### src/rtl/fifo_rd_gearbox_pkg.sv
// Shared definitions for the FIFO read-side gearbox.
//   gb_state_t : FSM encoding (FILL accumulates lanes, HOLD parks a closed beat)
//   cnt_w()    : lane-counter width for a given lane ratio
package fifo_rd_gearbox_pkg;

  typedef enum logic {
    FILL = 1'b0,
    HOLD = 1'b1
  } gb_state_t;

  function automatic int cnt_w(input int ratio);
    return (ratio > 1) ? $clog2(ratio) : 1;
  endfunction

endpackage

### src/rtl/stream_out_reg.sv
// Valid/ready output register: loads a payload, holds it stable while the
// consumer stalls, and drops valid on accept when nothing new loads.
// Ports:
//   clk, rst          : clock, synchronous active-high reset
//   load, load_data   : load a new payload (only asserted when free=1)
//   out_ready         : consumer ready
//   out_valid/out_data: registered stream output
//   free              : register can take a payload at this edge
module stream_out_reg #(
  parameter int W = 8
) (
  input  logic         clk,
  input  logic         rst,
  input  logic         load,
  input  logic [W-1:0] load_data,
  input  logic         out_ready,
  output logic         out_valid,
  output logic [W-1:0] out_data,
  output logic         free
);

  assign free = !out_valid || out_ready;

  always_ff @(posedge clk) begin
    if (rst) begin
      out_valid <= 1'b0;
      out_data  <= '0;
    end else if (load) begin
      out_valid <= 1'b1;
      out_data  <= load_data;
    end else if (out_valid && out_ready) begin
      out_valid <= 1'b0;
    end
  end

endmodule

### src/rtl/fifo_rd_gearbox.sv
// Read-side width converter: pops DATA_SIZE-bit words from a FIFO and packs
// RATIO of them into one beat on a valid/ready stream. flush closes a partial
// beat (marked last, lane mask in out_keep).
// Ports:
//   rd_clk, rd_rst          : clock, synchronous active-high reset
//   fifo_empty/fifo_rd_data : FIFO read port, fifo_rd_en pops at the edge
//   flush                   : close the current partial beat
//   out_valid/out_ready     : output handshake
//   out_data/out_keep/out_last : beat payload, lane 0 = first-popped word
module fifo_rd_gearbox
  import fifo_rd_gearbox_pkg::*;
#(
  parameter int DATA_SIZE = 8,
  parameter int RATIO     = 4
) (
  input  logic                      rd_clk,
  input  logic                      rd_rst,
  input  logic                      fifo_empty,
  input  logic [DATA_SIZE-1:0]      fifo_rd_data,
  output logic                      fifo_rd_en,
  input  logic                      flush,
  output logic                      out_valid,
  input  logic                      out_ready,
  output logic [DATA_SIZE*RATIO-1:0] out_data,
  output logic [RATIO-1:0]          out_keep,
  output logic                      out_last
);

  localparam int CNT_W = cnt_w(RATIO);
  localparam int OW    = DATA_SIZE * RATIO;
  localparam int PW    = OW + RATIO + 1;
  localparam logic [CNT_W-1:0] LAST_LANE = CNT_W'(RATIO - 1);

  gb_state_t                         state, state_nxt;
  logic [RATIO-1:0][DATA_SIZE-1:0]   acc, acc_nxt, beat_data;
  logic [RATIO-1:0]                  acc_keep, keep_nxt, beat_keep;
  logic                              acc_last, last_nxt, beat_last;
  logic [CNT_W-1:0]                  cnt, cnt_nxt;
  logic                              pop, full_close, flush_close;
  logic                              load, free;
  logic [PW-1:0]                     out_payload;

  // Pop strobe depends only on state, empty and reset: no ready/flush path.
  assign fifo_rd_en = (state == FILL) && !fifo_empty && !rd_rst;
  assign pop        = fifo_rd_en;

  always_comb begin
    state_nxt   = state;
    acc_nxt     = acc;
    keep_nxt    = acc_keep;
    last_nxt    = acc_last;
    cnt_nxt     = cnt;
    load        = 1'b0;
    full_close  = 1'b0;
    flush_close = 1'b0;
    beat_data   = acc;
    beat_keep   = acc_keep;
    beat_last   = acc_last;
    case (state)
      FILL: begin
        // beat_* is the accumulator with this cycle's pop merged in.
        if (pop) begin
          beat_data[cnt] = fifo_rd_data;
          beat_keep[cnt] = 1'b1;
        end
        full_close  = pop && (cnt == LAST_LANE);
        flush_close = flush && ((cnt != '0) || pop);
        if (flush_close) beat_last = 1'b1;
        if (full_close || flush_close) begin
          cnt_nxt = '0;
          if (free) begin
            load     = 1'b1;
            acc_nxt  = '0;
            keep_nxt = '0;
            last_nxt = 1'b0;
          end else begin
            acc_nxt   = beat_data;
            keep_nxt  = beat_keep;
            last_nxt  = beat_last;
            state_nxt = HOLD;
          end
        end else if (pop) begin
          acc_nxt  = beat_data;
          keep_nxt = beat_keep;
          cnt_nxt  = cnt + CNT_W'(1);
        end
      end
      HOLD: begin
        // A flush arriving on the exit cycle still marks the held beat last.
        if (flush) beat_last = 1'b1;
        if (free) begin
          load      = 1'b1;
          acc_nxt   = '0;
          keep_nxt  = '0;
          last_nxt  = 1'b0;
          state_nxt = FILL;
        end else begin
          last_nxt = beat_last;
        end
      end
      default: state_nxt = FILL;
    endcase
  end

  always_ff @(posedge rd_clk) begin
    if (rd_rst) begin
      state    <= FILL;
      acc      <= '0;
      acc_keep <= '0;
      acc_last <= 1'b0;
      cnt      <= '0;
    end else begin
      state    <= state_nxt;
      acc      <= acc_nxt;
      acc_keep <= keep_nxt;
      acc_last <= last_nxt;
      cnt      <= cnt_nxt;
    end
  end

  stream_out_reg #(.W(PW)) u_out (
    .clk       (rd_clk),
    .rst       (rd_rst),
    .load      (load),
    .load_data ({beat_last, beat_keep, beat_data}),
    .out_ready (out_ready),
    .out_valid (out_valid),
    .out_data  (out_payload),
    .free      (free)
  );

  assign out_data = out_payload[OW-1:0];
  assign out_keep = out_payload[OW+RATIO-1:OW];
  assign out_last = out_payload[PW-1];

endmodule

### config.mk
export PLATFORM = asap7
export DESIGN_NAME = fifo_rd_gearbox
export DESIGN_NICKNAME = d
export VERILOG_FILES = /design/src/rtl/fifo_rd_gearbox_pkg.sv /design/src/rtl/stream_out_reg.sv /design/src/rtl/fifo_rd_gearbox.sv
export SDC_FILE = /design/constraint.sdc
export NUM_CORES = 1
export LEC_CHECK = 0
export BUFFER_PORTS_ARGS = -buffer_cell BUFx2_ASAP7_75t_R
export CORE_ASPECT_RATIO = 1.5
export CORE_MARGIN = 0.75
export CORE_UTILIZATION = 63
export CORNER = WC
export DETAILED_ROUTE_END_ITERATION = 16
export GPL_ROUTABILITY_DRIVEN = 0
export PLACE_DENSITY_LB_ADDON = 0.12
export SLEW_MARGIN = 20
export SYNTH_ARGS = -nofsm -noshare
export SYNTH_HDL_FRONTEND = slang
export SYNTH_SLANG_ARGS = --single-unit
### constraint.sdc
# times in ps, capacitances in fF
create_clock -name rd_clk -period 670 [get_ports rd_clk]
set_input_delay 33.5 -clock rd_clk [delete_from_list [all_inputs] [get_ports rd_clk]]
set_output_delay 33.5 -clock rd_clk [all_outputs]
set_load 1 [all_outputs]
### asap7_excerpts/config.mk
# From asap7/config.mk (excerpt)
# The design's config.mk overrides what is set with ?=.
export DONT_USE_CELLS          = *x1p*_ASAP7* *xp*_ASAP7*
export DONT_USE_CELLS          += SDF* ICG*
export MIN_ROUTING_LAYER       ?= M2
export MIN_CLK_ROUTING_LAYER   ?= M4
export MAX_ROUTING_LAYER       ?= M7
### asap7_excerpts/tech.lef
# From asap7/lef/asap7_tech_1x_201209.lef (excerpt)
LAYER M2
  TYPE ROUTING ;
  DIRECTION HORIZONTAL ;
  WIDTH 0.018 ;
  PITCH 0.045 0.036 ;
END M2
LAYER M3
  TYPE ROUTING ;
  DIRECTION VERTICAL ;
  PITCH 0.036 ;
  WIDTH 0.018 ;
END M3
LAYER M4
  TYPE ROUTING ;
  DIRECTION HORIZONTAL ;
  PITCH 0.048 ;
  WIDTH 0.024 ;
END M4
LAYER M5
  TYPE ROUTING ;
  DIRECTION VERTICAL ;
  PITCH 0.048 ;
  WIDTH 0.024 ;
END M5
LAYER M6
  TYPE ROUTING ;
  DIRECTION HORIZONTAL ;
  PITCH 0.064 ;
  WIDTH 0.032 ;
END M6
LAYER M7
  TYPE ROUTING ;
  DIRECTION VERTICAL ;
  PITCH 0.064 ;
  WIDTH 0.032 ;
  TYPE ROUTING ;
  DIRECTION VERTICAL ;
END M7
# From asap7/lef/asap7sc7p5t_28_R_1x_220121a.lef (excerpt)
SITE asap7sc7p5t
  CLASS CORE ;
  SIZE 0.054 BY 0.270 ;
END asap7sc7p5t
### asap7_excerpts/setRC.tcl
# From asap7/setRC.tcl (excerpt)
# Resistance in kohm and capacitance in fF, per um of wire. Final timing uses extracted values instead.
set_layer_rc -layer M2 -resistance 4.62311E-02 -capacitance 1.84542E-01
set_layer_rc -layer M3 -resistance 3.63251E-02 -capacitance 1.53955E-01
set_layer_rc -layer M4 -resistance 2.03083E-02 -capacitance 1.89434E-01
set_layer_rc -layer M5 -resistance 1.93005E-02 -capacitance 1.71593E-01
set_layer_rc -layer M6 -resistance 1.18619E-02 -capacitance 1.76146E-01
set_layer_rc -layer M7 -resistance 1.25311E-02 -capacitance 1.47030E-01
set_wire_rc -signal -resistance 3.23151E-02 -capacitance 1.73323E-01
set_wire_rc -clock -resistance 5.13971E-02 -capacitance 1.44549E-01
### asap7_excerpts/cells.lib
/* Excerpt of the cell library that the flow read, with its values unchanged. Cells: for some kinds
   of gate, the type with the most instances after synthesis (run 1). It also covers part of the
   worst setup path after synthesis (run 1). Some of that path's arcs have their delay table, in
   full. Where several tables fit an arc's edges, the slowest sets its delay; tables that set no
   delay on this path are left out. All files have the units and conditions of the first. Everything
   else is left out. */
/* asap7/lib/NLDM/asap7sc7p5t_INVBUF_RVT_SS_nldm_220122.lib.gz */
library (asap7sc7p5t_INVBUF_RVT_SS_nldm_211120) {
  delay_model : table_lookup;
  capacitive_load_unit (1,ff);
  leakage_power_unit : "1pW";
  time_unit : "1ps";
  voltage_unit : "1V";
  nom_temperature : 100;
  nom_voltage : 0.63;
  operating_conditions (PVT_0P63V_100C) {
    process : 1;
    temperature : 100;
    voltage : 0.63;
  }
  lu_table_template (delay_template_7x7_x1) {
    variable_1 : input_net_transition;
    variable_2 : total_output_net_capacitance;
  }
  cell (BUFx2_ASAP7_75t_R) {
    area : 0.0729;
    leakage_power () {
      value : 1885.9;
    }
    pin (Y) {
      direction : output;
      function : "A";
      timing () {
        related_pin : "A";
        timing_sense : positive_unate;
        timing_type : combinational;
        cell_fall (delay_template_7x7_x1) {
          index_1 ("5, 10, 20, 40, 80, 160, 320");
          index_2 ("1.44, 2.88, 5.76, 11.52, 23.04, 46.08, 92.16");
          values ( \
            "27.6902, 32.3373, 40.2369, 54.6986, 82.7959, 138.678, 250.223", \
            "29.3422, 33.9744, 41.8852, 56.3616, 84.4575, 140.361, 251.908", \
            "32.9584, 37.607, 45.5072, 60.0092, 88.1342, 144.035, 255.588", \
            "39.9892, 44.6455, 52.5143, 66.8659, 94.9252, 150.788, 262.339", \
            "51.0861, 56.051, 64.2226, 78.8034, 106.827, 162.144, 273.686", \
            "65.5947, 71.0918, 79.6918, 94.6481, 122.853, 178.479, 288.892", \
            "84.2326, 90.3932, 99.7744, 115.247, 143.56, 199.475, 310.949" \
          );
        }
      }
    }
    pin (A) {
      direction : input;
      capacitance : 0.5065;
      rise_capacitance : 0.5065;
      fall_capacitance : 0.506375;
    }
  }
  cell (INVx1_ASAP7_75t_R) {
    area : 0.04374;
    leakage_power () {
      value : 707.158;
    }
    pin (Y) {
      direction : output;
      function : "!A";
    }
    pin (A) {
      direction : input;
      capacitance : 0.578766;
      rise_capacitance : 0.578766;
      fall_capacitance : 0.578112;
    }
  }
}
/* asap7/lib/NLDM/asap7sc7p5t_OA_RVT_SS_nldm_211120.lib.gz */
library (asap7sc7p5t_OA_RVT_SS_nldm_211120) {
  lu_table_template (delay_template_7x7_x1) {
    variable_1 : input_net_transition;
    variable_2 : total_output_net_capacitance;
  }
  cell (OA211x2_ASAP7_75t_R) {
    area : 0.11664;
    leakage_power () {
      value : 2244.72;
    }
    pin (Y) {
      direction : output;
      function : "(A1 * B * C) + (A2 * B * C)";
      timing () {
        related_pin : "C";
        timing_sense : positive_unate;
        timing_type : combinational;
        when : "(A1 * A2 * B)";
        cell_fall (delay_template_7x7_x1) {
          index_1 ("5, 10, 20, 40, 80, 160, 320");
          index_2 ("1.44, 2.88, 5.76, 11.52, 23.04, 46.08, 92.16");
          values ( \
            "55.3076, 61.622, 71.4805, 87.7391, 116.997, 173.55, 285.534", \
            "56.8892, 63.1709, 73.0247, 89.2667, 118.586, 175.052, 287.016", \
            "60.2558, 66.5479, 76.3532, 92.6877, 122.004, 178.452, 290.452", \
            "67.6786, 73.9354, 83.786, 100.105, 129.462, 185.945, 297.911", \
            "82.7357, 88.9136, 98.7675, 115.105, 144.441, 200.895, 312.886", \
            "109.168, 115.834, 126.065, 142.508, 171.878, 228.248, 340.224", \
            "146.833, 154.321, 165.662, 183.218, 213.314, 269.73, 381.673" \
          );
        }
      }
    }
    pin (A1) {
      direction : input;
      capacitance : 0.452518;
      rise_capacitance : 0.450054;
      fall_capacitance : 0.452518;
    }
    pin (A2) {
      direction : input;
      capacitance : 0.481403;
      rise_capacitance : 0.481403;
      fall_capacitance : 0.480953;
    }
    pin (B) {
      direction : input;
      capacitance : 0.364942;
      rise_capacitance : 0.364942;
      fall_capacitance : 0.359935;
    }
    pin (C) {
      direction : input;
      capacitance : 0.375156;
      rise_capacitance : 0.375156;
      fall_capacitance : 0.368269;
    }
  }
}
/* asap7/lib/NLDM/asap7sc7p5t_SEQ_RVT_SS_nldm_220123.lib */
library (asap7sc7p5t_SEQ_RVT_SS_nldm_220123) {
  cell (DFFHQNx1_ASAP7_75t_R) {
    area : 0.2916;
    leakage_power () {
      value : 3148.24;
    }
    pin (QN) {
      direction : output;
      function : "IQN";
    }
    pin (CLK) {
      direction : input;
      capacitance : 0.446638;
      rise_capacitance : 0.446567;
      fall_capacitance : 0.446638;
    }
    pin (D) {
      direction : input;
      capacitance : 0.524726;
      rise_capacitance : 0.524726;
      fall_capacitance : 0.518657;
    }
    ff (IQN,IQNN) {
      clocked_on : "CLK";
      next_state : "!D";
    }
  }
}
/* asap7/lib/NLDM/asap7sc7p5t_SIMPLE_RVT_SS_nldm_211120.lib.gz */
library (asap7sc7p5t_SIMPLE_RVT_SS_nldm_211120) {
  cell (NAND2x1_ASAP7_75t_R) {
    area : 0.08748;
    leakage_power () {
      value : 1019.9;
    }
    pin (Y) {
      direction : output;
      function : "(!A) + (!B)";
    }
    pin (A) {
      direction : input;
      capacitance : 0.924899;
      rise_capacitance : 0.924899;
      fall_capacitance : 0.89242;
    }
    pin (B) {
      direction : input;
      capacitance : 0.924444;
      rise_capacitance : 0.924352;
      fall_capacitance : 0.924444;
    }
  }
}
== Use of the excerpt's cells after synthesis (run 1) ==
{| class="wikitable"
|+ Cells by type
! cell type !! count !! area of all instances (sq um)
|-
| DFFHQNx1 || 78 || 22.745
|-
| INVx1 || 72 || 3.149
|-
| NAND2x1 || 44 || 3.849
|-
| OA211x2 || 41 || 4.782
|-
| BUFx2 || 37 || 2.697
|-
| other types (22) || 153 || 18.502
|-
| all cells || 425 || 55.725
|}

== Worst setup path after synthesis (run 1), arc by arc ==
OpenSTA, ideal clock, no wires.

* Path kind: reg-to-reg
* Clock arrival at the launching flip-flop: 0.0 ps

{| class="wikitable"
|+ Arcs
! cell type !! arc !! edge in and out !! slew at the input (ps) !! fanout !! output load (fF) !! cell delay (ps) !! output arrival (ps)
|-
| DFFHQNx1 || CLK -> QN || rise -> rise || 0.0 || 5 || 3.54 || 92.1 || 92.1
|-
| BUFx3 || A -> Y || rise -> rise || 67.6 || 10 || 6.06 || 51.9 || 144.0
|-
| OAI21x1 || B -> Y || rise -> fall || 36.0 || 3 || 1.94 || 26.9 || 170.9
|-
| AND2x2 || B -> Y || fall -> fall || 30.6 || 2 || 1.02 || 36.2 || 207.1
|-
| OA21x2 || A1 -> Y || fall -> fall || 13.8 || 10 || 4.10 || 47.4 || 254.5
|-
| BUFx2 || A -> Y || fall -> fall || 30.8 || 10 || 4.27 || 45.2 || 299.7
|-
| OA211x2 || C -> Y || fall -> fall || 28.6 || 1 || 0.82 || 60.7 || 360.5
|-
| AOI211x1 || B -> Y || fall -> rise || 21.3 || 1 || 0.52 || 21.1 || 381.6
|}

* Arrival: 381.6 ps
* Data required time: 640.2 ps
* Path slack: 258.6 ps

==> flow_summary.toml, run 1 <==
[floorplan]
initial_core_util_pct = 64.1
core-area_um2 = 87.0
die_h_um = 13.0
die_w_um = 9.18
boundaryPins = 52
placementRows = 42
dieArea_um2 = 120

[clock_network]
cts_buffers = 9
htree_num_levels = 3
worstSkewPairLatency_ps = 92
clkSinkCount = 78
cts.clk_slew.worst_paths_ps = 33
cts-resized-gates = 0
clock-root-buffer = "BUFx4"
cts_tree = "built"
clockBufferDepth = 2

[global_route]
grt_max_degree = 38
gr-total-overflow = 0
first_global_vias = 3433
grt_pass1_wl_um = 1580
grt_util_all_layers_pct = 10.4

[power]
powerDensity_nw_per_um2 = 3610
pwr-share-clk_pct = 30.1
p_leak_uw = 0.689
seqPwrFrac_pct = 54.8
finalPower_uw = 218
power.internal_uw = 162
comb_power_share_pct = 15.1
p_sw_share_pct = 25.1
power_switching_uw = 54.5
ir_drop_uv = 1500

[yosys]
synth-simple-area-share_pct = 14.7
synth_top_area_cell = "DFFHQNx1"
synth_warnings = 1
synth_fa_ha_area_share_pct = 0
syn_avg_cell_area_um2 = 0.131
synth_cell_types = 27
syn_area_um2 = 55.7
ys_seq_area_share_pct = 40.8
synth_comb_area_leader = "compound AO/OA/AOI/OAI gates"
synth_nets = 438
synthCells = 425
synth-seq-cells = 78
synth_top_area_share_pct = 40.8
synthTopCellsByArea = "DFFHQNx1 (41%), AOI211x1 (10%), OA211x2 (8.6%)"
synth_xor_area_share_pct = 0
synth_compound_area_share_pct = 30.9

[layout]
drive_above_1_share_pct = 33.7
syn_to_final_growth_pct = 8.08
n_antenna_cell = 0
fillers = 463
finalNetCount = 463

[place]
hpwlAfterDp_um = 672
port_buffers = 51

[detailed_routing]
m4WireLength_um = 73
dr_wl_m3_um = 504
antenna_left = 0
drc = 0
drtIter0Drc = 75
via_per_inst = 6.95
wirelength_um = 967
wl_m2_um = 353
wl_per_cell_um = 1.80
drt_first_pass_iters = 3
route.vias.total = 3738

[critical_path]
cp.buffers_inverters = 1
path_cells = "OR4x1 -> OA211x2 -> AO21x2 -> BUFx2 -> AOI211x1"
worst_setup_path_start_kind = "flip-flop"
crit_required_ps = 736
critical-path-top-delay-family = "compound AO/OA/AOI/OAI gates"
timing.critical_path.arrival_ps = 589
critPathSlowestCell = "DFFHQNx1"
slowest_delay_ps = 123
path_class = "flip-flop to flip-flop"
worst_setup_path_end_kind = "flip-flop"
worstPathMaxFanout = 31

[run_status]
status = "finished, final reports clean"

[timing]
fin_setup_tns_ps = 0
fin_skew_ps = 6.10
relSlewSlack_pct = 26.7
tightest_slew_ps = 234
setup_viol = 0
min_period_ps = 523
grt_setup_unrepaired = "no"
timing.fmax_mhz = 1910
slew_viol_final = 0
finalHoldViolCount = 0
fin_crit_sh_pct = 78.1

[job]
cap_violations = 0

[min_path]
hold_class = "primary input to flip-flop"
-- what timing repair did --
item	in CTS	in global routing
endpoints found under the hold margin	24	1
hold buffers	9	1
setup buffers	0	0
endpoints found under the setup margin	0	0
-- routing by layer --
metal  vias to the layer above  GRT usage [%]  part of all wire, %
M4                          47           3.27                  7.5
M6                           0              0                    0
M1                        1484              -                    -
M7                           -              0                    0
M5                           0           3.45                  3.5
M2                        1998           21.2                   37
M3                         209           22.4                   52
-- cells by family (layout without fill, tap and decap cells) --
| group | after synthesis | after routing |
|---|---|---|
| buffers and inverters | 125 | 154 |
| AOI/OAI and AO/OA | 131 | 131 |
| and+or+nand+nor | 91 | 91 |
| DFF | 78 | 78 |
-- layout by cell type (no fill, tap or decap), types with 8 or more instances in the layout --
cell / netlist / routed
AND2x2: 8 / 8
INVx1: 72 / 72
OA21x2: 16 / 16
NAND2x1: 44 / 44
AOI211x1: 32 / 32
OA211x2: 41 / 41
DFFHQNx1: 78 / 78
NOR2x1: 13 / 13
AO22x1: 19 / 19
AO32x1: 9 / 9
BUFx2: 37 / 69
BUFx4: 0 / 9
-- synth_stat cells --
library cell  instances
DFFHQNx1             78
INVx1                72
NAND2x1              44
OA211x2              41
BUFx2                37
AOI211x1             32
AO22x1               19
OA21x2               16
NOR2x1               13
BUFx3                10
AO32x1                9
AND2x2                8
AND4x1                7
AND3x1                6
OR3x1                 6
BUFx6f                5
AOI21x1               4
OR4x1                 4
AO21x1                3
AO221x1               2
OA22x2                2
OR2x2                 2
AO21x2                1
AOI22x1               1
BUFx4f                1
NOR2x2                1
OAI21x1               1
-- flip-flops by register name, summed over array words and instances (netlist names) --
register	flops
u_out.out_data	37
acc	32
acc_keep	4
cnt	2
acc_last	1
state	1
u_out.out_valid	1
-- worst paths after layout --
check,slack (ps),cells past startpoint,to,startpoint
worst min register to register,82,1,u_out.out_data[36],u_out.out_data[36]
worst min-delay path,12,2,u_out.out_data[15],rd_rst
worst max-delay path,147,5,u_out.out_data[12],cnt[0]
worst max register to register,147,5,u_out.out_data[12],cnt[0]
-- metrics by stage --
stage / cells / hold slack, ps / worst slack, ps / util, % / instance area (um^2)
global route: 538 / 8.12 / 126 / 69.3 / 60.2
detailed placement: 513 / 81.3 / 152 / 66.6 / 57.9
floorplan: 425 / 62.8 / 259 / - / 55.7
CTS: 537 / 1.82 / 147 / 69.2 / 60.2
global placement: 513 / 78.4 / 160 / 66.6 / 57.9
finish: 538 / 12.0 / 147 / 69.3 / 60.2
-- power groups by stage --
stage / Sequential [uW] / Clock, uW / Combinational [uW]
global route: 119 / 69.6 / 34.7
CTS: 119 / 65.9 / 32.9
floorplan: 123 / 0 / 27.6
finish: 119 / 65.5 / 32.8
detailed placement: 124 / 0 / 32.1
global placement: 123 / 0 / 31.9
-- layout make-up --
type                            instances  area [um^2]  share of cell area (%)
Tap cell                               84         2.45                    4.07
Timing Repair Buffer                   67         4.90                    8.13
Multi-Input combinational cell        222         25.4                    42.2
Sequential cell                        78         22.7                    37.8
Inverter                               72         3.15                    5.23
Clock buffer                           15         1.57                    2.61
-- worst register-to-register path, stage by stage, from the launching register on --
cell      delay [ps]
DFFHQNx1         123
OR4x1             74
OA211x2           64
AO21x2           109
BUFx2             99
AOI211x1          29
Power figures use the tool's default switching activity.
==> run 2: changes to the inputs <==
--- a/config.mk
+++ b/config.mk
@@ -5,10 +5,11 @@
 export SDC_FILE = /design/constraint.sdc
 export NUM_CORES = 1
 export LEC_CHECK = 0
+export ABC_AREA = 1
 export BUFFER_PORTS_ARGS = -buffer_cell BUFx2_ASAP7_75t_R
 export CORE_ASPECT_RATIO = 1.5
 export CORE_MARGIN = 0.75
-export CORE_UTILIZATION = 63
+export CORE_UTILIZATION = 55
 export CORNER = WC
 export DETAILED_ROUTE_END_ITERATION = 16
 export GPL_ROUTABILITY_DRIVEN = 0
==> constraint.sdc (replaced) <==
# times in ps, capacitances in fF
create_clock -name rd_clk -period 470 [get_ports rd_clk]
set_input_delay 23.5 -clock rd_clk [delete_from_list [all_inputs] [get_ports rd_clk]]
set_output_delay 23.5 -clock rd_clk [all_outputs]
set_load 1 [all_outputs]
==> run 2 against run 1 <==
Total power increased by 92%. Register-to-register slack got worse by 120 ps. Wire length increased by 49%. Critical path depth unchanged. Highest routed layer unchanged. Hold slack got worse by 7.9 ps. Critical path type is now flip-flop to primary output. Count of clock-buffer cells in the layout decreased by 2. First-iteration DRC count decreased by 2.7%. Clock power increased by 89%. Sequential power increased by 46%. Synthesized cell count increased by 42%. Sequential share of layout area decreased by 11 points.
==> flow_summary.toml, run 2 <==
[yosys]
synthCells = 604
synthTopCellsByArea = "DFFHQNx1 (28%), NAND3x1 (15%), AOI21x1 (15%)"
yosys_most_used_dff = "DFFHQNx1"
synth_warnings = 1
synth_xor_area_share_pct = 0
synth_comb_area_leader = "simple AND/OR/NAND/NOR gates"
synth_cell_types = 26
syn_area_um2 = 81.3
synth_fa_ha_area_share_pct = 0
synth_top_area_cell = "DFFHQNx1"
synth_top_area_share_pct = 28.0
synth-seq-cells = 78
synth_common_cells = "AOI21x1 (102), DFFHQNx1 (78), OAI21x1 (78)"
synth-simple-area-share_pct = 31.5
synth_compound_area_share_pct = 26.4
synth.most_common_cell = "AOI21x1"
syn_avg_cell_area_um2 = 0.135
synthArstFlopShare_pct = 0
ys_seq_area_share_pct = 28.0
synth_nets = 617

[critical_path]
slowest_delay_ps = 125
path_cells = "INVx4 -> NOR3x2 -> BUFx6f -> BUFx2 -> BUFx2"
crit_top_cell = "BUFx2"
critPathSlowestCell = "DFFHQNx2"
crit_required_ps = 447
path_class = "flip-flop to primary output"
worstPathMaxFanout = 8
worst_setup_path_end_kind = "primary output"
worst_setup_path_start_kind = "flip-flop"
timing.critical_path.arrival_ps = 429

[timing]
grt_setup_unrepaired = "no"
setup_viol = 0
timing.fmax_mhz = 2210
fin_crit_sh_pct = 96.3
fin_setup_tns_ps = 0
fin_skew_ps = 6.42
slew_viol_final = 0
relSlewSlack_pct = 24.8
tightest_slew_ps = 241
finalHoldViolCount = 0
min_period_ps = 453

[floorplan]
placementRows = 54
initial_core_util_pct = 56.4
boundaryPins = 52
dieArea_um2 = 187
die_w_um = 11.4
core-area_um2 = 144
die_h_um = 16.4

[layout]
finalCoreUtilization_pct = 59.9
finalNetCount = 655
n_antenna_cell = 0
syn_to_final_growth_pct = 6.06
regMostFlops = "u_out.out_data"
layout_common_cells = "AOI21x1 (102), OAI21x1 (78), NAND3x1 (76), DFFHQNx1 (76), NAND2x1 (71)"
final_common_cell = "AOI21x1"
final_area_um2 = 86.2
drive_above_1_share_pct = 28.1
largestRegisters = "u_out.out_data (37), acc (32), acc_keep (4)"
largest_reg_flops = 37
fillers = 779

[global_route]
grt_max_degree = 38
grt.m3_usage_pct = 22.2
gr-total-overflow = 0
grt_use_m4_pct = 2.10
grt_pass1_wl_um = 2370
busiest_layer = "M3"
grt_util_all_layers_pct = 9.78
first_global_vias = 4927
m2_usage_pct = 20.4

[clock_network]
cts_tree = "built"
worstSkewPairLatency_ps = 94
cts_buffers = 9
clock-root-buffer = "BUFx4"
clkSinkCount = 78
htree_num_levels = 3
clockBufferDepth = 2
cts.clk_slew.worst_paths_ps = 40

[min_path]
hold_class = "primary input to flip-flop"

[detailed_routing]
route.vias.total = 5064
drt_first_pass_iters = 4
drc = 0
via_per_inst = 6.71
drtIter0Drc = 73
wl_per_cell_um = 1.91
antenna_left = 0
wirelength_um = 1450

[power]
ir_drop_uv = 2600
powerDensity_nw_per_um2 = 4840
p_leak_uw = 1.02

[run_status]
status = "finished, final reports clean"

[place]
placed_area_um2 = 83.8
port_buffers = 51
hpwlAfterDp_um = 1020

[job]
cap_violations = 0
==> run 2: changes by cell type after synthesis, sizes merged, moves of 4 or more <==
cell	before	now
AOI21	4	102
NAND3	0	77
OAI21	1	78
OA211	41	0
AOI211	32	1
NAND2	44	75
NOR2	14	38
AO22	19	0
INV	72	87
OA21	16	2
AO32	9	0
AND4	7	0
AND3	6	0
OR4	4	0
==> run 2: cell families after synthesis <==
family	Yosys count
flops	78
simple gates	201
buf+inv	141
compound gates	184
==> run 2: path summary, 6_finish.rpt <==
check | cells after the start | start | endpoint | slack [ps]
min | 4 | rd_rst | cnt[1] | 4
min reg2reg | 3 | acc_keep[1] | u_out.out_data[33] | 100
max reg2reg | 8 | cnt[1] | acc_keep[0] | 27
max | 5 | state | fifo_rd_en | 17
==> run 2: repair_timing <==
action	4_1_cts	5_1_grt
hold buffers	3	0
setup buffers	0	0
endpoints found under the setup margin	0	5
resized for setup	0	2
endpoints found under the hold margin	6	0
==> run 2: routing by layer <==
layer / wire length [um] / share of wire (%)
M4: 87 / 6.0
M5: 29 / 2.0
M6: 0 / 0
M2: 540 / 37
M3: 787 / 54
M7: 0 / 0
==> run 2: area by class of cell <==
class | count | area, um^2 | share of cell area [%]
clock buffers | 13 | 1.94 | 2.25
repair buffers | 81 | 6.58 | 7.62
multi-input cells | 385 | 47.0 | 54.5
clock inverters | 3 | 0.248 | 0.287
well taps | 108 | 3.15 | 3.65
inverters | 87 | 4.52 | 5.24
flip-flops and latches | 78 | 22.8 | 26.4
==> run 2: critical path, delay by kind of cell, from the launching register on <==
family / cells / cell delay [ps]
flops: 1 / 125
buf+inv: 4 / 176
simple gates: 1 / 33
==> run 2: stage by stage <==
step	total power [uW]	instances	hold slack (ps)	setup slack, ps
after global placement	299	736	73.5	28.0
final	418	755	4.04	17.4
after detailed placement	300	736	73.0	21.6
after floorplan	296	604	70.5	70.3
after global routing	430	755	1.91	0.852
after CTS	419	755	3.72	2.79
==> run 2: where the power goes <==
part	switching (uW)	leakage (uW)	internal (uW)
logic	78.8	0.774	39.2
clock network	58.3	0.0404	66.0
registers	4.42	0.206	170
total	142	1.02	275
==> run 3: changes to the inputs <==
--- a/config.mk
+++ b/config.mk
@@ -9,7 +9,7 @@
 export BUFFER_PORTS_ARGS = -buffer_cell BUFx2_ASAP7_75t_R
 export CORE_ASPECT_RATIO = 1.5
 export CORE_MARGIN = 0.75
-export CORE_UTILIZATION = 55
+export CORE_UTILIZATION = 45
 export CORNER = WC
 export DETAILED_ROUTE_END_ITERATION = 16
 export GPL_ROUTABILITY_DRIVEN = 0
==> constraint.sdc (replaced) <==
# times in ps, capacitances in fF
create_clock -name rd_clk -period 470 [get_ports rd_clk]
set_input_delay 47 -clock rd_clk [delete_from_list [all_inputs] [get_ports rd_clk]]
set_output_delay 47 -clock rd_clk [all_outputs]
set_load 1 [all_outputs]
==> run 3 against run 2 <==
Global-route usage fell by 1.3 points. Clock power fell by 7%. Clock skew fell by 0.24 ps. Critical path type is now flip-flop to flip-flop. Worst setup slack improved by 0.50 ps. Sequential power barely moved. Critical path depth rose by 2. Fmax rose by 0.11%. Cell count rose by 1.3%. Register-to-register slack got worse by 9 ps. Combinational power barely moved. Largest cell class unchanged. Count of clock-buffer cells in the layout rose by 1.
==> flow_summary.toml, run 3 (same netlist as run 2, synthesis figures left out) <==
[min_path]
hold_depth = 3
min-delay-start = "flush"
worstHoldEndpoint = "cnt[0]"
hold_class = "primary input to flip-flop"

[clock_network]
htree_num_levels = 3
cts_tree = "built"
cts-resized-gates = 1
postCtsSetupRepairBufs = 0
cts_buffers = 9
clkSinkCount = 78
clock-root-buffer = "BUFx4"
worstSkewPairLatency_ps = 94
clockBufferDepth = 2
ctsHoldBuffers = 0
cts.clk_slew.worst_paths_ps = 38

[critical_path]
timing.critical_path.arrival_ps = 520
crit_cells = 7
worst_setup_path_start_kind = "flip-flop"
crit_required_ps = 538
slowest_delay_ps = 109
worstReg2RegStart = "state"
reg2reg_depth = 7
reg2reg_slack_ps = 18
critPathSlowestCell = "BUFx2"
worstPathMaxFanout = 14
path_class = "flip-flop to flip-flop"
critical-path-top-delay-family = "simple AND/OR/NAND/NOR gates"
cp.buffers_inverters = 2
path_cells = "INVx4 -> NOR3x2 -> BUFx2 -> NAND3x1 -> NAND2x1 -> OAI21x1 -> AOI21x1"
crit-reg2reg-capture = "u_out.out_data[18]"
worst_setup_path_end_kind = "flip-flop"

[layout]
final_area_um2 = 86.4
largest_reg_flops = 37
n_antenna_cell = 0
layout_common_cells = "AOI21x1 (102), OAI21x1 (78), DFFHQNx1 (78)"
drive_above_1_share_pct = 27.6
syn_to_final_growth_pct = 6.20
largestRegisters = "u_out.out_data (37), acc (32), acc_keep (4)"
regMostFlops = "u_out.out_data"
final_common_cell = "AOI21x1"
finalNetCount = 654

[floorplan]
dieArea_um2 = 224
die_h_um = 18.0
core-area_um2 = 178
boundaryPins = 52
initial_core_util_pct = 45.8
die_w_um = 12.5
placementRows = 60

[timing]
fin_crit_sh_pct = 96.2
slew_viol_final = 0
finalHoldViolCount = 0
min_period_ps = 452
timing.fmax_mhz = 2210
tightest_slew_ps = 227
fin_setup_tns_ps = 0
postLayoutSetupSlackWorst_ps = 17.9
grt_setup_unrepaired = "no"
fin_skew_ps = 6.18
setup_viol = 0
relSlewSlack_pct = 28.9
hold_ws_ps = 12.3

[global_route]
busiest_layer = "M2"
first_global_vias = 4796
m2_usage_pct = 18.6
grt_max_degree = 38
gr-total-overflow = 0
grt_util_all_layers_pct = 8.51
grt_pass1_wl_um = 2390
grt.m3_usage_pct = 18.3
grt_use_m4_pct = 1.82

[power]
p_sw_share_pct = 33.8
power_switching_uw = 138
seqPwrFrac_pct = 42.7
p_leak_uw = 1.02
comb_power_share_pct = 29.1
pwr-share-clk_pct = 28.2
power.internal_uw = 270
ir_drop_uv = 2310
powerDensity_nw_per_um2 = 4740

[place]
port_buffers = 51
hpwlAfterDp_um = 1060
pre_cts_slack_ps = 25.2
placed_area_um2 = 84.3

[detailed_routing]
wl_m2_um = 566
m4WireLength_um = 88
route.vias.total = 4934
drtIter0Drc = 59
via_per_inst = 6.45
drt_first_pass_iters = 3
dr_wl_m3_um = 783
drc = 0
antenna_left = 0
wirelength_um = 1470
wl_per_cell_um = 1.93

[run_status]
status = "finished, final reports clean"

[job]
cap_violations = 0
==> run 3: changes by cell type in the layout (fill, tap and decap cells not counted), sizes merged <==
cell	delta
INV	-2
==> run 3: worst max-delay path by stage <==
stage | slack, ps | startpoint | end
after global placement | 29 | state | u_out.out_data[1]
after global routing | 0.08 | state | u_out.out_data[1]
after CTS | 13 | state | fifo_rd_en
final | 18 | state | u_out.out_data[18]
after floorplan | 70 | cnt[0] | acc[15]
after detailed placement | 25 | state | acc[21]
==> run 3: layout make-up <==
cell class	instances	area (um^2)
well taps	120	3.50
flip-flops and latches	78	22.7
multi-input cells	385	47.0
repair buffers	80	6.58
inverters	87	4.52
fillers	940	91.2
clock inverters	1	0.0729
clock buffers	14	1.91
==> run 3: layer usage <==
layer,up-vias,share of wire [%]
M4,42,6.0
M3,169,53
M5,0,2.4
M1,2011,-
M7,-,0
M2,2712,38
M6,0,0
==> run 3: power by group through the flow <==
| stage | registers (uW) | logic (uW) | clock network (uW) |
|---|---|---|---|
| finish | 174 | 119 | 115 |
| global route | 175 | 126 | 122 |
| CTS | 175 | 120 | 117 |
| detailed placement | 181 | 120 | 0 |
| global placement | 181 | 119 | 0 |
| floorplan | 181 | 116 | 0 |
==> run 3: tightest hold or removal path, stage by stage <==
cell	delay, ps
BUFx2	33
OA21x2	37
AOI211x1	12
==> run 3: stage by stage <==
stage	power, uW	util, %	instances
6_report	409	48.6	765
5_1_grt	423	48.6	765
4_1_cts	412	48.6	765
3_5_place_dp	301	47.5	750
3_3_place_gp	300	47.5	750
2_1_floorplan	296	-	604
